==> config.mk <==
export PLATFORM = asap7
export DESIGN_NAME = uart_rx_gen2
export DESIGN_NICKNAME = d
export VERILOG_FILES = /design/src/rtl/uart_rx_gen2.sv
export SDC_FILE = /design/constraint.sdc
export NUM_CORES = 1
export LEC_CHECK = 0
export BUFFER_PORTS_ARGS = -buffer_cell BUFx2_ASAP7_75t_R
export CAP_MARGIN = 20
export CORE_MARGIN = 1
export CORE_UTILIZATION = 45
export CORNER = BC
export CTS_CLUSTER_SIZE = 10
export DETAILED_ROUTE_END_ITERATION = 8
export HOLD_SLACK_MARGIN = 8.0
export PLACE_DENSITY = 0.71
export SYNTH_ARGS = -nofsm -noshare
export SYNTH_HDL_FRONTEND = slang
export SYNTH_SLANG_ARGS = --single-unit
export TNS_END_PERCENT = 5
==> constraint.sdc <==
# times in ps, capacitances in fF
create_clock -name clk -period 270 [get_ports clk]
set_input_delay 54 -clock clk [delete_from_list [all_inputs] [get_ports clk]]
set_output_delay 54 -clock clk [all_outputs]
set_load 0.5 [all_outputs]
==> src/rtl/uart_rx_gen2.sv <==
`default_nettype none
// +----------------------------------------------------------------------------+
// | Module      : uart_rx_gen2                                                 |
// | Description : Oversampled UART receiver. Generic data width, runtime       |
// |               parity (even/odd) and 1/2 stop bits, 3-sample majority vote, |
// |               start-glitch rejection, valid/ready output with overrun.     |
// | Ports       : clk, rst (sync, active-low), RX_IN (synchronised serial in), |
// |               prescale (oversampling ratio), PAR_EN, PAR_TYP, STOP_2,      |
// |               m_data/m_valid/m_ready (frame output handshake),             |
// |               parity_error, stop_error (frame flags), overrun (pulse),     |
// |               break_det (pulse, only with UART_RX_BREAK_DET_EN defined).   |
// | Option      : UART_RX_BREAK_DET_EN adds break detection and break_det.     |
// | Revision    : 1.0  initial release                                         |
// +----------------------------------------------------------------------------+
module uart_rx_gen2 #(
    parameter int DATA_WIDTH = 8,
    parameter int PRESC_W    = 6
) (
    input  logic                  clk,
    input  logic                  rst,
    input  logic                  RX_IN,
    input  logic [PRESC_W-1:0]    prescale,
    input  logic                  PAR_EN,
    input  logic                  PAR_TYP,
    input  logic                  STOP_2,
    output logic [DATA_WIDTH-1:0] m_data,
    output logic                  m_valid,
    input  logic                  m_ready,
    output logic                  parity_error,
    output logic                  stop_error,
    output logic                  overrun
`ifdef UART_RX_BREAK_DET_EN
    ,
    output logic                  break_det
`endif
);

    localparam logic [2:0] c_ST_IDLE   = 3'd0;
    localparam logic [2:0] c_ST_START  = 3'd1;
    localparam logic [2:0] c_ST_DATA   = 3'd2;
    localparam logic [2:0] c_ST_PARITY = 3'd3;
    localparam logic [2:0] c_ST_STOP   = 3'd4;
`ifdef UART_RX_BREAK_DET_EN
    localparam logic [2:0] c_ST_BREAK  = 3'd5;
`endif
    localparam logic [3:0]         c_LAST_DATA = 4'(DATA_WIDTH - 1);
    localparam logic [PRESC_W-1:0] c_ONE       = {{(PRESC_W-1){1'b0}}, 1'b1};

    logic [2:0]            r_state;
    logic [PRESC_W-1:0]    r_edge_cnt;
    logic [3:0]            r_bit_cnt;
    logic [PRESC_W-1:0]    r_presc;
    logic                  r_par_en;
    logic                  r_par_typ;
    logic                  r_stop2;
    logic                  r_s0;
    logic                  r_s1;
    logic [DATA_WIDTH-1:0] r_shift;
    logic                  r_par_bit;
    logic                  r_stop_err;
`ifdef UART_RX_BREAK_DET_EN
    logic                  r_stop1_zero;
`endif

    logic [PRESC_W-1:0] w_half;
    logic               w_is_s0;
    logic               w_is_s1;
    logic               w_is_vote;
    logic               w_is_last;
    logic               w_vote;
    logic               w_last_stop;
    logic               w_complete;
    logic               w_frame_pe;
    logic               w_frame_se;
    logic               w_break;

    // Sample points sit around mid-bit; the third sample is taken together
    // with the vote so the decision uses the live RX_IN value.
    assign w_half      = {1'b0, r_presc[PRESC_W-1:1]};
    assign w_is_s0     = (r_edge_cnt == (w_half - c_ONE));
    assign w_is_s1     = (r_edge_cnt == w_half);
    assign w_is_vote   = (r_edge_cnt == (w_half + c_ONE));
    assign w_is_last   = (r_edge_cnt == (r_presc - c_ONE));
    assign w_vote      = (r_s0 & r_s1) | (r_s0 & RX_IN) | (r_s1 & RX_IN);
    assign w_last_stop = r_stop2 ? (r_bit_cnt == 4'd1) : (r_bit_cnt == 4'd0);
    assign w_complete  = (r_state == c_ST_STOP) && w_is_vote && w_last_stop;
    assign w_frame_pe  = r_par_en & ((^r_shift) ^ r_par_typ ^ r_par_bit);
    assign w_frame_se  = r_stop_err | ~w_vote;

`ifdef UART_RX_BREAK_DET_EN
    logic w_first_stop0;
    // With one stop bit the first stop bit is the one being voted right now.
    assign w_first_stop0 = (r_bit_cnt == 4'd0) ? ~w_vote : r_stop1_zero;
    assign w_break = (r_shift == '0) && (!r_par_en || !r_par_bit) && w_first_stop0;
`else
    assign w_break = 1'b0;
`endif

    always_ff @(posedge clk) begin
        if (!rst) begin
            r_state      <= c_ST_IDLE;
            r_edge_cnt   <= '0;
            r_bit_cnt    <= '0;
            r_presc      <= '0;
            r_par_en     <= 1'b0;
            r_par_typ    <= 1'b0;
            r_stop2      <= 1'b0;
            r_s0         <= 1'b0;
            r_s1         <= 1'b0;
            r_shift      <= '0;
            r_par_bit    <= 1'b0;
            r_stop_err   <= 1'b0;
            m_data       <= '0;
            m_valid      <= 1'b0;
            parity_error <= 1'b0;
            stop_error   <= 1'b0;
            overrun      <= 1'b0;
`ifdef UART_RX_BREAK_DET_EN
            r_stop1_zero <= 1'b0;
            break_det    <= 1'b0;
`endif
        end else begin
            overrun <= 1'b0;
`ifdef UART_RX_BREAK_DET_EN
            break_det <= w_complete && w_break;
`endif
            // Output side: a completing frame takes priority over a plain
            // consume because it also covers the consume-and-reload case.
            if (w_complete && !w_break) begin
                if (!m_valid || m_ready) begin
                    m_data       <= r_shift;
                    m_valid      <= 1'b1;
                    parity_error <= w_frame_pe;
                    stop_error   <= w_frame_se;
                end else begin
                    overrun <= 1'b1;
                end
            end else if (m_valid && m_ready) begin
                m_valid      <= 1'b0;
                parity_error <= 1'b0;
                stop_error   <= 1'b0;
            end

            if (r_state != c_ST_IDLE) begin
                if (w_is_s0) r_s0 <= RX_IN;
                if (w_is_s1) r_s1 <= RX_IN;
                r_edge_cnt <= w_is_last ? '0 : (r_edge_cnt + c_ONE);
            end

            case (r_state)
                c_ST_IDLE: begin
                    if (!RX_IN) begin
                        r_state    <= c_ST_START;
                        r_edge_cnt <= '0;
                        r_bit_cnt  <= '0;
                        r_presc    <= prescale;
                        r_par_en   <= PAR_EN;
                        r_par_typ  <= PAR_TYP;
                        r_stop2    <= STOP_2;
                        r_stop_err <= 1'b0;
                    end
                end
                c_ST_START: begin
                    if (w_is_vote && w_vote) begin
                        r_state <= c_ST_IDLE;   // glitch, not a real start bit
                    end else if (w_is_last) begin
                        r_state   <= c_ST_DATA;
                        r_bit_cnt <= '0;
                    end
                end
                c_ST_DATA: begin
                    if (w_is_vote) r_shift <= {w_vote, r_shift[DATA_WIDTH-1:1]};
                    if (w_is_last) begin
                        if (r_bit_cnt == c_LAST_DATA) begin
                            r_state   <= r_par_en ? c_ST_PARITY : c_ST_STOP;
                            r_bit_cnt <= '0;
                        end else begin
                            r_bit_cnt <= r_bit_cnt + 4'd1;
                        end
                    end
                end
                c_ST_PARITY: begin
                    if (w_is_vote) r_par_bit <= w_vote;
                    if (w_is_last) begin
                        r_state   <= c_ST_STOP;
                        r_bit_cnt <= '0;
                    end
                end
                c_ST_STOP: begin
                    if (w_is_vote) begin
                        if (!w_vote) r_stop_err <= 1'b1;
`ifdef UART_RX_BREAK_DET_EN
                        if (r_bit_cnt == 4'd0) r_stop1_zero <= ~w_vote;
`endif
                    end
                    if (w_complete) begin
`ifdef UART_RX_BREAK_DET_EN
                        if (w_break) begin
                            r_state    <= c_ST_BREAK;
                            r_edge_cnt <= '0;
                        end else begin
                            r_state <= c_ST_IDLE;
                        end
`else
                        r_state <= c_ST_IDLE;
`endif
                    end else if (w_is_last) begin
                        // An illegal prescale may never reach the vote point;
                        // leaving here guarantees the FSM cannot hang.
                        if (w_last_stop) r_state <= c_ST_IDLE;
                        else             r_bit_cnt <= r_bit_cnt + 4'd1;
                    end
                end
`ifdef UART_RX_BREAK_DET_EN
                c_ST_BREAK: begin
                    // Require one full bit time of continuous idle line.
                    if (!RX_IN)         r_edge_cnt <= '0;
                    else if (w_is_last) r_state    <= c_ST_IDLE;
                end
`endif
                default: r_state <= c_ST_IDLE;
            endcase
        end
    end

endmodule
`default_nettype wire

Yosys cells after proc, flatten, opt, wreduce, memory -nomap -nowiden
Cells that the tools add are included.
- mux-type cells: 37
- add/sub/neg operators: 5
- reductions and logical operators: 24
- eq/ne operators: 24
- bitwise operators: 11
- operators with widths (operator ; number):
    $mux W4 ; 8
    $mux W3 ; 10
    $mux W6 ; 4
    $ne A2 B2 Y1 const B ; 10
    $pmux W4 S5 ; 1
    $eq A6 B6 Y1 ; 3
    $reduce_and A2 Y1 ; 8
    $pmux W3 S5 ; 1
    $reduce_and A7 Y1 ; 2
    $mux W1 ; 12
    $ne A3 B3 Y1 const B ; 3
    $reduce_xor A8 Y1 ; 1
    $add A5 B1 Y6 const B ; 1
    $add A6 B1 Y6 const B ; 1
    $eq A3 B2 Y1 const B ; 2
    $eq A6 B5 Y1 ; 1
    $sub A5 B1 Y6 const B ; 1
    $sub A6 B1 Y6 const B ; 1
    $reduce_bool A5 Y1 ; 1
    $add A4 B1 Y4 const B ; 1
    $and A1 B1 Y1 ; 4
    $eq A4 B1 Y1 const B ; 1
    $eq A4 B3 Y1 const B ; 1
    $logic_and A1 B1 Y1 ; 4
    14 further kinds ; 19
- input port bits: 13
- logic and storage cells: 118
- flip-flop bits (word level): 46
- output and inout port bits: 12

Logic depth before layout (Yosys ltp)
Gate-level depths: netlist (run 1).
- depth after elaboration: 7
- gate-level depth with buffers: 9
- mapped depth without buffers: 6

Worst setup path before layout (run 1)
OpenSTA, ideal clock, no wires.
- kind: register -> register
- from: reg r_presc[4]
- to: reg r_shift[2]
- clock period less this slack: 245.7 ps
- stages on the path, launching flop included: 10
- setup slack: 24.3 ps
- data arrival time: 230.5 ps
- cells stage by stage: DFFHQNx1 > BUFx6f > XOR2x1 > OR5x2 > AND3x2 > OR4x1 > BUFx3 > BUFx6f > NAND2x1 > OA211x2
- word-level cells in the longest chain between the ends: 3
- ends and longest elaborated chain (element ; line ; RTL):
    start, declared ; 52 ; logic [PRESC_W-1:0] r_presc;
    start signal, assigned ; 156 ; r_presc <= prescale;
    $add A5 B1 Y6 ; 82 ; assign w_is_vote = (r_edge_cnt == (w_half + c_ONE));
    $eq A6 B6 Y1 ; 82 ;
    $reduce_and A2 Y1 (no line) ; -- ;
    end signal, assigned ; 172 ; if (w_is_vote) r_shift <= {w_vote, r_shift[DATA_WIDTH-1:1]};
    end, declared ; 58 ; logic [DATA_WIDTH-1:0] r_shift;
Every way passes these cells.
A chain may end at the register's enable or synchronous reset.

Final worst setup path (run 1)
- from: reg r_presc[2]
- to: reg m_data[1]
- word-level cells in the longest chain between the ends: 5
- ends and longest elaborated chain (element ; line ; RTL):
    $add A5 B1 Y6 ; 82 ;
    $eq A6 B6 Y1 ; 82 ;
    $logic_and A1 B1 Y1 (2 in a row) ; 86 ; assign w_complete = (r_state == c_ST_STOP) && w_is_vote && w_last_stop;
    $reduce_and A2 Y1 (no line) ; -- ;
    end signal, assigned ; 131 ; m_data <= r_shift;
    end, declared ; 26 ; output logic [DATA_WIDTH-1:0] m_data,
Every way passes these cells.

==> results by stage, run 1 <==
Outcome:
- The flow ran to the end, and the final reports show no timing, DRC or antenna violations.

Yosys:
- Of all cell types, the one taking the most synthesized area is DFFHQNx1_ASAP7_75t_R.
- The number of distinct library cell variants in the gate-level netlist after synthesis is 38.
- For this run, the number of Yosys warnings is 1.
- By count the netlist is led by INVx1_ASAP7_75t_R, DFFHQNx1_ASAP7_75t_R, NAND2x1_ASAP7_75t_R.
- The most numerous cell in the Yosys netlist is INVx1_ASAP7_75t_R.
- Of the post-synthesis cell area, the dominant cell type holds 29.9%.
- For this run, the leading register cell type out of synthesis is DFFHQNx1_ASAP7_75t_R.
- The number of nets handed over by synthesis was 374.
- The sequential-to-total area share from yosys stat is about 30%.
- The synthesized netlist occupies a cell area of 44.9 sq um.
- Ranked by total cell area, the synthesized netlist is headed by DFFHQNx1_ASAP7_75t_R, OA211x2_ASAP7_75t_R, NAND2x1_ASAP7_75t_R, XNOR2x2_ASAP7_75t_R, INVx1_ASAP7_75t_R.
- The post-synthesis async set-or-reset flop share is 0%.
- The register bit total from synthesis is 46.
- Synthesis produced 361 cells.
- Averaged over all synthesized cells, the footprint is ~0.12 sq um.

Global route:
- The total grt overflow is 0.
- The maximum number of pins on one net before global-route repair is 38.
- The number of global-route vias before repair is 3032.
- For this run, the total global-route usage over all layers was measured as under 10%.
- The first-pass GRT wire length is between 1000 and 1500 microns.

Layout:
- The finished cells cover 49.7 sq um.
- The count of non-filler cells in the finished layout is 461.
- Cells with a size suffix above 1 make up roughly 39% of the layout.
- Counting the fill cells in the layout gives 506.
- The antenna diode count is 0.
- The net count of the finished layout is about 400.
- The area added between synthesis and finish is 10.5%.

STA:
- The final setup TNS is 0 ps.
- The fmax is between 3 and 4 GHz.
- The final number of max-transition violations was 0.
- The number of hold-slack violations in the final timing report is 0.
- The transition time of the tightest slew-check pin is 83.8 ps.
- Across all setup checks in the final design, the least slack found is ~18 ps.
- After layout, the minimum clock period comes to 252 ps.
- Setup repair after global routing left no endpoint under its margin.
- In this run the tightest slew margin relative to its limit is 73.8%.
- For the final database, setup skew stands at 4.00 ps.
- The setup-violating endpoint count in the final report is 0.
- The ratio of final minimum period to clock period is 93.5%.

Power and ir drop:
- The leakage power figure is 32.9 nW.
- The power dissipated by switching net loads is 0.237 mW.
- Net switching is 33.4% of the power.
- The clock group share of total power is approximately 25%.
- The maximum resistive drop on vdd is 3.49 mV.
- Internal power comes to around 0.47 mW.
- Overall power consumption after layout is estimated at 0.711 mW.
- Combinational logic is responsible for 33.5% of the overall power.
- Dividing total power by cell area gives a power density of 14300 mW/mm^2.
- The sequential group share of total power is 41.1%.

Floorplanning:
- From left edge to right edge, the die measures 12.0 microns.
- The height of the die is ~12 microns.
- Once the floorplan was initialized, standard cells occupied 46.5% of the core.
- During I/O placement, the number of pins put on the boundary was 25.
- The total core area is 96.6 sq um.
- The floorplan step defined a die boundary enclosing between 100 and 150 sq um.
- The floorplan has 36 rows.

Critical path:
- Traced cell by cell, the critical path runs through XOR2x2 > OR3x1 > OA21x2 > OR3x2 > OR4x2 > OA211x2.
- The flop-to-flop setup slack is 18 ps.
- The worst setup path category is reg -> reg.
- On the worst path, the slowest cell contributes a delay of 69 ps.
- The worst register-to-register path ends at m_data[1]$_SDFFE_PN0P_.
- The number of buffer and inverter instances along the worst setup path is 0.
- The worst register-to-register path has a depth of 6.
- The critical-path maximum fanout is 11.
- For this design, the slowest cell found on the critical path is DFFHQNx1_ASAP7_75t_R.
- The arrival time of data at the critical path endpoint is 296 ps.
- The kind of launch point of the worst setup path is a flip-flop.
- In this run the critical register-to-register path is launched from r_presc[2]$_SDFFE_PN0P_.
- The worst setup path is captured at a flip-flop.
- The dominant delay contributor by cell family on the critical path is simple AND/OR/NAND/NOR gates.
- The worst path required time is 313 ps.

Placement:
- At the end of routability-driven placement, the weighted congestion stood at ~0.56.
- Summing all placed instances gives a cell area of 48.4 sq um.
- The number of placed instances, taps included, is between 400 and 500.
- OpenSTA, run right after detailed placement, puts the worst setup slack at 17.8 ps.
- The count of buffers added on input and output ports is 24.
- The detailed placement HPWL is 644 microns.

Clock tree:
- After clock tree synthesis, the clock-pin slew on the worst setup and hold paths is 36 ps.
- At the later pin of the worst-skew pair, clock insertion delay measures 44 ps.
- The TritonCTS clock tree is built.
- The cell sitting at the root of the clock tree is a BUFx2_ASAP7_75t_R.
- Counting along the longest clock path gives a buffer depth of 2.
- The H-tree was split into 2 levels.
- Clock tree synthesis inserted a total of 5 buffers.
- After clock tree synthesis, the flow added hold-fix buffers numbering 0.
- The number of setup buffers added after CTS is 0.
- The number of resized instances in the post-cts repair step is 0.
- The number of sinks handled by clock tree synthesis is 46.

Routing:
- The DRC violations left is 0.
- The number of violations reported at the end of detailed-routing iteration 0 is 92.
- The routed design uses around 420 microns of M3 wire.
- The final wirelength is about 830 microns.
- In the routed layout, each cell is associated on average with a via count of between 7 and 8.
- The detail-routed net length per standard cell is about 1.8 microns.
- Detailed routing inserted a total of 3253 vias.
- The detailed-routing wirelength on M2 is 332 microns.
- Detailed routing placed a total of ~54 microns of wire on M4.
- The antenna violation net count after detailed routing is 0.
- The first-pass iteration count of the detailed router is 4.

Job:
- Across the run, the number of max-cap violations was 0.

Hold path:
- The worst hold path begins at PAR_TYP.
- The kind of path behind the tightest hold check is in -> reg.
- The path with the worst hold slack has its endpoint at r_par_typ$_SDFFE_PN0P_.
- The depth of the worst hold-timing path is 2.
==> power groups by stage <==
stage	Clock (mW)	Sequential (mW)	Combinational (mW)
2_1_floorplan	0	0.296	0.214
3_3_place_gp	0	0.302	0.235
3_5_place_dp	0	0.302	0.236
4_1_cts	0.182	0.292	0.237
5_1_grt	0.189	0.293	0.247
6_report	0.181	0.292	0.238
==> sequential cells by signal (all words and copies together), names as in the netlist <==
| signal | count |
|---|---|
| r_stop2 | 1 |
| r_par_en | 1 |
| r_par_bit | 1 |
| m_data | 8 |
| r_shift | 8 |
| r_stop_err | 1 |
| r_edge_cnt | 6 |
| r_state | 3 |
| m_valid | 1 |
| r_s1 | 1 |
| parity_error | 1 |
| r_bit_cnt | 4 |
| r_presc | 6 |
| r_s0 | 1 |
| stop_error | 1 |
| overrun | 1 |
| r_par_typ | 1 |
==> worst max-delay path by stage <==
| stage | from | to | slack [ps] | cells after the start |
|---|---|---|---|---|
| final | r_presc[2]$_SDFFE_PN0P_ | m_data[1]$_SDFFE_PN0P_ | 18 | 6 |
| after global routing | r_presc[2]$_SDFFE_PN0P_ | m_data[3]$_SDFFE_PN0P_ | 14 | 6 |
| after CTS | r_presc[2]$_SDFFE_PN0P_ | m_data[1]$_SDFFE_PN0P_ | 20 | 6 |
| after detailed placement | r_presc[2]$_SDFFE_PN0P_ | m_data[1]$_SDFFE_PN0P_ | 18 | 6 |
| after global placement | r_presc[2]$_SDFFE_PN0P_ | m_data[4]$_SDFFE_PN0P_ | 21 | 6 |
| after floorplan | r_presc[4]$_SDFFE_PN0P_ | r_shift[2]$_SDFFE_PN0P_ | 24 | 9 |
==> routing by layer <==
layer / vias to the layer above / GRT usage (%) / part of all wire, %
M1: 1329 / - / -
M2: 1773 / 15.9 / 40
M3: 132 / 14.3 / 51
M4: 19 / 1.60 / 6.5
M5: 0 / 1.91 / 2.5
M6: 0 / 0 / 0
M7: - / 0 / 0
==> through the flow <==
stage	hold slack [ps]	utilization, %
2_1_floorplan	44.6	-
3_3_place_gp	46.2	50.2
3_5_place_dp	46.9	50.2
4_1_cts	26.2	51.4
5_1_grt	24.3	51.4
6_report	27.3	51.4
==> layout make-up <==
| class | instances | area (sq um) | share of cell area, % |
|---|---|---|---|
| clock buffer | 6 | 0.802 | 1.61 |
| tap | 72 | 2.10 | 4.23 |
| multi-input combinational | 247 | 27.7 | 55.7 |
| sequential | 46 | 13.4 | 27.0 |
| inverter | 48 | 2.10 | 4.23 |
| clock inverter | 2 | 0.423 | 0.851 |
| timing repair buffer | 40 | 3.15 | 6.34 |
==> kinds of logic (layout without fill, tap and decap cells) <==
kind of cell	count (synthesis)	after routing	share of synthesized area, %
and+or+nand+nor	136	136	28.6
AOI/OAI and AO/OA	85	85	23.8
buffers and inverters	68	96	8.53
DFF	46	46	29.9
xor gates and xnor gates	24	24	8.63
adders and majority gates	2	2	0.584
==> layout by cell type (no fill, tap or decap) <==
| cell type | synthesis | layout |
|---|---|---|
| INVx1_ASAP7_75t_R | 48 | 48 |
| DFFHQNx1_ASAP7_75t_R | 46 | 46 |
| NAND2x1_ASAP7_75t_R | 43 | 43 |
| OA211x2_ASAP7_75t_R | 38 | 38 |
| BUFx2_ASAP7_75t_R | 13 | 29 |
| XNOR2x2_ASAP7_75t_R | 17 | 17 |
| AND3x1_ASAP7_75t_R | 17 | 17 |
| AND2x2_ASAP7_75t_R | 16 | 16 |
| BUFx3_ASAP7_75t_R | 4 | 16 |
| AO21x1_ASAP7_75t_R | 14 | 14 |
| OR3x1_ASAP7_75t_R | 11 | 11 |
| AND4x1_ASAP7_75t_R | 11 | 11 |
| AND5x1_ASAP7_75t_R | 8 | 8 |
| OR4x1_ASAP7_75t_R | 7 | 7 |
| OR2x2_ASAP7_75t_R | 7 | 7 |
| OA21x2_ASAP7_75t_R | 6 | 6 |
| XOR2x2_ASAP7_75t_R | 5 | 5 |
| NOR2x1_ASAP7_75t_R | 5 | 5 |
| AOI21x1_ASAP7_75t_R | 5 | 5 |
| OA31x2_ASAP7_75t_R | 4 | 4 |
| AO221x1_ASAP7_75t_R | 4 | 4 |
| AO32x1_ASAP7_75t_R | 4 | 4 |
| OR5x1_ASAP7_75t_R | 3 | 3 |
| AO31x2_ASAP7_75t_R | 3 | 3 |
| NOR3x1_ASAP7_75t_R | 2 | 2 |
| OR4x2_ASAP7_75t_R | 2 | 2 |
| AOI221x1_ASAP7_75t_R | 2 | 2 |
| MAJx2_ASAP7_75t_R | 2 | 2 |
| OAI21x1_ASAP7_75t_R | 2 | 2 |
| AO211x2_ASAP7_75t_R | 2 | 2 |
| XNOR2x1_ASAP7_75t_R | 1 | 1 |
| XOR2x1_ASAP7_75t_R | 1 | 1 |
| OR5x2_ASAP7_75t_R | 1 | 1 |
| AND3x2_ASAP7_75t_R | 1 | 1 |
| OR3x2_ASAP7_75t_R | 1 | 1 |
| NAND3x1_ASAP7_75t_R | 1 | 1 |
| AO22x1_ASAP7_75t_R | 1 | 1 |
| BUFx24_ASAP7_75t_R | 0 | 1 |
| INVx3_ASAP7_75t_R | 0 | 1 |
| CKINVDCx6p67_ASAP7_75t_R | 0 | 1 |
No activity file was read; power rests on OpenSTA's default activity.
==> run 2: changes to the inputs <==
--- a/config.mk
+++ b/config.mk
@@ -10,6 +10,7 @@
 export CORE_MARGIN = 1
 export CORE_UTILIZATION = 45
 export CORNER = BC
+export CTS_BUF_LIST = BUFx8_ASAP7_75t_R
 export CTS_CLUSTER_SIZE = 10
 export DETAILED_ROUTE_END_ITERATION = 8
 export HOLD_SLACK_MARGIN = 8.0
==> constraint.sdc (replaced) <==
# times in ps, capacitances in fF
create_clock -name clk -period 240 [get_ports clk]
set_input_delay 48 -clock clk [delete_from_list [all_inputs] [get_ports clk]]
set_output_delay 48 -clock clk [all_outputs]
set_load 0.5 [all_outputs]
==> results by stage, run 2 (synthesis gave the netlist of run 1 again) <==
Layout:
- The count of non-filler cells in the finished layout came to 470 (+2.0%).
- The share of final-layout standard cells stronger than drive strength 1 came to 41.0% (+1.6 points).
- The net count of the finished layout is 410 (+2.2%).
- The area added between synthesis and finish is 13.2%.
- The antenna diode count is 0 (unchanged).
- The post-route core utilization is 52.7% (+1.2 points).
- The leading cell type in the layout, fill and taps excluded is INVx1_ASAP7_75t_R.
- The largest registers in the layout are m_data (8), r_shift (8).
- In the layout the commonest cells are INVx1_ASAP7_75t_R, DFFHQNx1_ASAP7_75t_R, NAND2x1_ASAP7_75t_R.

Critical path:
- The kind of launch point of the worst setup path is a flip-flop.
- The critical-path maximum fanout came to 8 (-3).
- The worst path required time is 276 ps (-37 ps).
- The library cell contributing the largest single delay on the critical path is DFFHQNx2_ASAP7_75t_R.
- The nature of the critical path endpoint is a flip-flop.
- The arrival time of data at the critical path endpoint came to 270 ps (-25 ps).
- The delay of the slowest cell on the worst path is 53 ps (-15 ps).
- The critical path is of the reg -> reg type.
- The flop-to-flop setup slack is 6 ps (-12 ps).
- In this run the critical register-to-register path is captured at m_data[1]$_SDFFE_PN0P_.
- The count of cells along the worst register-to-register path is 7 (+1).
- Traced cell by cell, the critical path runs through BUFx6f > NOR2x1 > AND5x1 > NOR3x1 > OR3x2 > OR4x2 > OA211x2.
- The source of the worst register-to-register timing path is r_presc[4]$_SDFFE_PN0P_.

Outcome:
- The run finished with clean final reports.

STA:
- The ratio of final minimum period to clock period is 97.7% (+4.2 points).
- The final number of max-transition violations came to 0 (unchanged).
- The final clock skew was 3.44 ps (-0.561 ps).
- The transition time of the tightest slew-check pin is 86.1 ps (+2.27 ps).
- The final critical delay including setup and external delays is 234 ps (-17.9 ps).
- The number of hold-slack violations in the final timing report is 0 (unchanged).
- Setup repair after global routing left no endpoint under its margin.
- The setup-violating endpoint count in the final report is 0 (unchanged).
- The fmax is 4.27 GHz (+7.7%).
- The relative slew slack is 73.1% (-0.71 points).

Hold path:
- The worst hold path begins at STOP_2.
- The kind of path behind the tightest hold check is in -> reg.
- The depth of the worst hold-timing path is 2 (unchanged).
- The sink of the worst hold path is r_stop2$_SDFFE_PN0P_.

Floorplanning:
- The die extent in x was 12.0 microns (unchanged).
- The initial cell density of the core is 46.5% (unchanged).
- The die area was 144 sq um (unchanged).
- The total core area is 96.6 sq um (unchanged).
- The height of the die is 12.0 microns (unchanged).
- The count of boundary I/O pins is 25 (unchanged).
- The number of standard-cell rows in the floorplan is 36 (unchanged).

Routing:
- The first-pass iteration count of the detailed router is 4 (unchanged).
- The final wirelength is 848 microns (+2.7%).
- The via count is 3318 (+2.0%).
- The mean number of vias per cell came to 7.06 (about the same).
- The detail-routed net length per standard cell came to 1.80 microns (+0.70%).
- The antenna violation net count after detailed routing is 0 (unchanged).
- The number of violations reported at the end of detailed-routing iteration 0 was 94 (+2.2%).
- The DRC violations left is 0 (unchanged).

Clock tree:
- The clock-pin slew of the registers on the worst-case setup and hold paths is 17 ps (-19 ps).
- The H-tree level count came to 2 (unchanged).
- The number of hold-repair buffers added at the cts stage is 0 (unchanged).
- The buffer type at the clock tree root is BUFx8_ASAP7_75t_R.
- The maximum count of clock buffers along a single path came to 2 (unchanged).
- The clock insertion delay at the later pin of the skew report is 39 ps (-5 ps).
- The number of clock buffers inserted by TritonCTS was 5 (unchanged).
- The number of sinks handled by clock tree synthesis was 46 (unchanged).
- TritonCTS built the clock tree.

Power and ir drop:
- The power dissipated by switching net loads is 0.264 mW (+11%).
- The switching part of the total was 32.4% (-0.98 points).
- The clock group share of total power is 25.6% (+0.2 points).
- The power density over the cells came to 16000 mW/mm^2 (+12%).
- The total power is 0.816 mW (+15%).
- The leakage power figure is 34.7 nW (+5.5%).
- The cell-internal power is 0.551 mW (+16%).
- The power share of the combinational group was 34.1% (+0.6 points).
- The maximum resistive drop on vdd is 6.09 mV (+74%).
- The sequential group share of total power is 40.2% (-0.9 points).

Global route:
- The total track usage is 7.23% (+0.27 points).
- The total grt overflow is 0 (unchanged).
- The number of global-route vias before repair is 3093 (+2.0%).
- The maximum number of pins on one net before global-route repair came to 34 (-11%).
- The first-pass GRT wire length is 1400 microns (+2.6%).

Placement:
- The detailed placement HPWL came to 656 microns (+1.9%).
- The instance count after placement with tap cells included is 460 (+1.5%).
- The count of buffers from port buffering came to 24 (unchanged).
- The final weighted congestion in routability-driven placement is 0.553 (-0.58%).

Job:
- The number of maximum-capacitance violations was 0 (unchanged).
run 2: changes by cell type in the layout (fill, tap and decap cells not counted), sizes merged:
cell | previous run | this run
BUF | 46 | 54
INV | 49 | 50
run 2: worst max path at each step:
stage,from,cells past startpoint,endpoint,slack [ps]
3_3_place_gp,r_presc[4]$_SDFFE_PN0P_,7,m_data[3]$_SDFFE_PN0P_,-2
5_1_grt,r_presc[4]$_SDFFE_PN0P_,8,r_bit_cnt[1]$_SDFFE_PN0P_,0.3
2_1_floorplan,r_presc[4]$_SDFFE_PN0P_,9,r_shift[2]$_SDFFE_PN0P_,-4
3_5_place_dp,r_presc[4]$_SDFFE_PN0P_,7,m_data[2]$_SDFFE_PN0P_,-6
6_report,r_presc[4]$_SDFFE_PN0P_,7,m_data[1]$_SDFFE_PN0P_,6
4_1_cts,r_presc[4]$_SDFFE_PN0P_,7,m_data[2]$_SDFFE_PN0P_,1
run 2: final cells by class:
class | instances | area, sq um
inverters | 48 | 2.10
flip-flops and latches | 46 | 13.4
fillers | 498 | 45.7
repair buffers | 49 | 4.23
clock buffers | 5 | 0.875
well taps | 72 | 2.10
multi-input cells | 247 | 27.7
clock inverters | 3 | 0.437
run 2: power groups by stage:
stage / Combinational (mW) / Clock, mW / Sequential, mW
after floorplan: 0.240 / 0 / 0.333
after global placement: 0.271 / 0 / 0.337
after detailed placement: 0.273 / 0 / 0.337
after CTS: 0.273 / 0.212 / 0.328
after global routing: 0.290 / 0.221 / 0.329
final: 0.279 / 0.209 / 0.328
run 2: worst max-delay path: cells and delay by family (launching register included):
family	cells	cell delay, ps
simple gates	5	129
flops	1	53
compound gates	1	27
buf+inv	1	20
run 2: metrics by stage:
step	instance area (sq um)	hold WS (ps)	TNS, ps	setup slack, ps
detailed placement	49.2	46.4	-49.1	-5.66
CTS	50.6	28.9	0	1.42
global placement	49.2	46.1	-18.1	-2.42
floorplan	44.9	44.6	-13.7	-4.08
finish	50.9	27.9	0	5.63
global route	50.9	28.2	0	0.283
run 2: routing by layer:
metal | up-vias | global-route usage, % | routed length [microns]
M4 | 31 | 1.71 | 52
M1 | 1348 | - | -
M2 | 1788 | 16.7 | 346
M6 | 0 | 0 | 0
M3 | 151 | 14.3 | 419
M5 | 0 | 2.44 | 30
M7 | - | 0 | 0
run 2: timing repair:
item / CTS / global route
endpoints found under the setup margin: 8 / 11
pin swaps: 0 / 1
setup buffers: 0 / 2
gates resized for setup: 1 / 2
==> run 3: changes to the inputs <==
--- a/config.mk
+++ b/config.mk
@@ -8,13 +8,13 @@
 export BUFFER_PORTS_ARGS = -buffer_cell BUFx2_ASAP7_75t_R
 export CAP_MARGIN = 20
 export CORE_MARGIN = 1
-export CORE_UTILIZATION = 45
+export CORE_UTILIZATION = 46
 export CORNER = BC
 export CTS_BUF_LIST = BUFx8_ASAP7_75t_R
 export CTS_CLUSTER_SIZE = 10
 export DETAILED_ROUTE_END_ITERATION = 8
 export HOLD_SLACK_MARGIN = 8.0
-export PLACE_DENSITY = 0.71
+export PLACE_DENSITY = 0.73
 export SYNTH_ARGS = -nofsm -noshare
 export SYNTH_HDL_FRONTEND = slang
 export SYNTH_SLANG_ARGS = --single-unit
==> results by stage, run 3 (synthesis gave the netlist of run 1 again) <==
Outcome:
- The flow ran to the end, and the final reports show no timing, DRC or antenna violations.

Power and ir drop:
- The leakage power figure came to 34.6 nW (-0.39%).
- The power share of the combinational group is 33.6% (-0.5 points).
- The sequential group share of total power is 39.8% (-0.4 points).
- The clock group share of total power was 26.6% (+1.0 points).
- The power density over the cells is 16200 mW/mm^2 (+1.3%).
- The maximum resistive drop on vdd is 4.46 mV (-27%).
- The total power came to 0.825 mW (+1.1%).
- The switching part of the total is 33.0% (+0.61 points).
- The cell-internal power is 0.552 mW (+0.21%).
- The power dissipated by switching net loads is 0.272 mW (+3.0%).

Clock tree:
- TritonCTS built the clock tree.
- The clock-pin slew of the registers on the worst-case setup and hold paths is 16 ps (about the same).
- The number of hold-repair buffers added at the cts stage is 0 (unchanged).
- The clock insertion delay at the later pin of the skew report is 39 ps (about the same).
- The maximum count of clock buffers along a single path is 2 (unchanged).
- The buffer type at the clock tree root is BUFx8_ASAP7_75t_R.
- The number of sinks handled by clock tree synthesis is 46 (unchanged).
- The number of clock buffers inserted by TritonCTS was 5 (unchanged).
- The H-tree level count is 2 (unchanged).

Layout:
- The antenna diode count came to 0 (unchanged).
- The largest registers in the layout are m_data (8), r_shift (8).
- The top cell types in the final layout, fill and taps aside, are INVx1_ASAP7_75t_R, DFFHQNx1_ASAP7_75t_R, NAND2x1_ASAP7_75t_R.
- The share of final-layout standard cells stronger than drive strength 1 is 40.8% (-0.15 points).
- The net count of the finished layout is 409 (-0.24%).
- The post-route core utilization is 53.2% (+0.50 points).
- The final standard cell area without fillers came to 50.8 sq um (-0.14%).
- Leaving out fill and tap cells, the most frequent cell in the layout is INVx1_ASAP7_75t_R.
- The area added between synthesis and finish is 13.0%.

Routing:
- The via count was 3324 (+0.18%).
- The M4 wire length is 59 microns (+13%).
- The first-pass iteration count of the detailed router is 4 (unchanged).
- The antenna violation net count after detailed routing is 0 (unchanged).
- The number of violations reported at the end of detailed-routing iteration 0 is 84 (-11%).
- The detail-routed net length per standard cell is 1.82 microns (+0.92%).
- The detailed-routing wirelength on M2 is 339 microns (-2.0%).
- The DRC violations left is 0 (unchanged).
- The final wirelength is 854 microns (+0.71%).
- The total length of routed M3 wires is 432 microns (+3.1%).
- The mean number of vias per cell is 7.09 (+0.39%).

STA:
- The transition time of the tightest slew-check pin is 84.9 ps (-1.21 ps).
- The ratio of final minimum period to clock period was 97.8% (about the same).
- The fmax came to 4.26 GHz (about the same).
- The relative slew slack came to 73.5% (+0.38 points).
- The final clock skew came to 2.47 ps (-0.974 ps).
- The final critical delay including setup and external delays is 235 ps (+0.231 ps).
- The setup-violating endpoint count in the final report is 0 (unchanged).
- The number of hold-slack violations in the final timing report is 0 (unchanged).
- The final number of max-transition violations is 0 (unchanged).

Critical path:
- The worst path required time was 277 ps (about the same).
- STA classifies the critical path endpoint as a flip-flop.
- The worst setup path category is reg -> reg.
- The arrival time of data at the critical path endpoint is 271 ps (about the same).
- The kind of launch point of the worst setup path is a flip-flop.
- The critical-path maximum fanout is 7 (-1).

Placement:
- The instance area at placement is 49.2 sq um (unchanged).
- The final weighted congestion in routability-driven placement is 0.562 (+1.7%).
- The detailed placement HPWL came to 656 microns (about the same).
- The count of buffers from port buffering is 24 (unchanged).

Floorplanning:
- The count of boundary I/O pins is 25 (unchanged).
- The initial cell density of the core is 47.0% (+0.51 points).
- The number of standard-cell rows in the floorplan was 36 (unchanged).
- The die extent in x came to 11.9 microns (-0.91%).
- The height of the die is 11.9 microns (-0.91%).
- The total core area is 95.5 sq um (-1.1%).
- The die area was 141 sq um (-1.8%).

Global route:
- The total grt overflow was 0 (unchanged).
- The maximum number of pins on one net before global-route repair was 33 (-2.9%).
- The first-pass GRT wire length is 1400 microns (-0.14%).
- The number of global-route vias before repair is 3147 (+1.7%).
- The total track usage came to 7.66% (+0.43 points).

Job:
- The number of maximum-capacitance violations came to 0 (unchanged).

Hold path:
- In this run the worst hold path is classified as in -> reg.
run 3: changes by cell type in the layout (fill, tap and decap cells not counted):
cell / change
INVx4_ASAP7_75t_R: +1
INVx3_ASAP7_75t_R: +1
BUFx6f_ASAP7_75t_R: -1
INVx2_ASAP7_75t_R: -2
CKINVDCx6p67_ASAP7_75t_R: +1
CKINVDCx5p33_ASAP7_75t_R: -1
run 3: power by group through the flow:
stage / clock network (mW) / registers (mW) / logic [mW]
detailed placement: 0 / 0.337 / 0.273
CTS: 0.224 / 0.328 / 0.273
finish: 0.219 / 0.328 / 0.278
global placement: 0 / 0.337 / 0.271
global route: 0.232 / 0.329 / 0.288
floorplan: 0 / 0.333 / 0.240
run 3: layout make-up:
cell class	count	area [sq um]
inverter	48	2.10
timing repair buffer	48	4.08
clock buffer	5	0.875
fill	501	44.7
sequential	46	13.4
tap	72	2.10
multi-input combinational	247	27.7
clock inverter	3	0.510
run 3: metrics by stage:
step / setup WS (ps) / TNS, ps / cells / hold slack, ps
after floorplan: -4.08 / -13.7 / 361 / 44.6
after global placement: -2.30 / -16.9 / 460 / 46.0
after detailed placement: -4.05 / -35.1 / 460 / 46.6
after CTS: 1.76 / 0 / 468 / 28.2
after global routing: -0.0724 / -0.0724 / 469 / 27.1
final: 5.40 / 0 / 469 / 27.7
run 3: path summary, 6_finish.rpt:
| path | startpoint | end | slack [ps] | depth (start not counted) |
|---|---|---|---|---|
| max | r_presc[4]$_SDFFE_PN0P_ | r_bit_cnt[1]$_SDFFE_PN0P_ | 5 | 8 |
| min | STOP_2 | r_stop2$_SDFFE_PN0P_ | 28 | 2 |
| max reg2reg | r_presc[4]$_SDFFE_PN0P_ | r_bit_cnt[1]$_SDFFE_PN0P_ | 5 | 8 |
| min reg2reg | r_par_bit$_SDFFE_PN0P_ | r_par_bit$_SDFFE_PN0P_ | 47 | 2 |
run 3: timing repair:
item                       CTS  global route
gates resized for setup      1             2
pin swaps                    0             1
setup buffers                0             1
setup endpoints to repair    1            12
run 3: critical path, cell delays in order (launching register included):
cell                  delay [ps]
DFFHQNx2_ASAP7_75t_R          53
BUFx6f_ASAP7_75t_R            20
NOR2x1_ASAP7_75t_R             9
AND5x1_ASAP7_75t_R            34
NOR3x1_ASAP7_75t_R            20
BUFx3_ASAP7_75t_R             21
OR5x1_ASAP7_75t_R             35
AND4x1_ASAP7_75t_R            17
AO32x1_ASAP7_75t_R            22
run 3: metal layers:
layer / track usage, % / up-vias / share of wire, %
M1: - / 1344 / -
M2: 16.6 / 1795 / 40
M3: 16.4 / 159 / 51
M4: 2.11 / 26 / 6.9
M5: 2.04 / 0 / 2.6
M6: 0 / 0 / 0
M7: 0 / - / 0
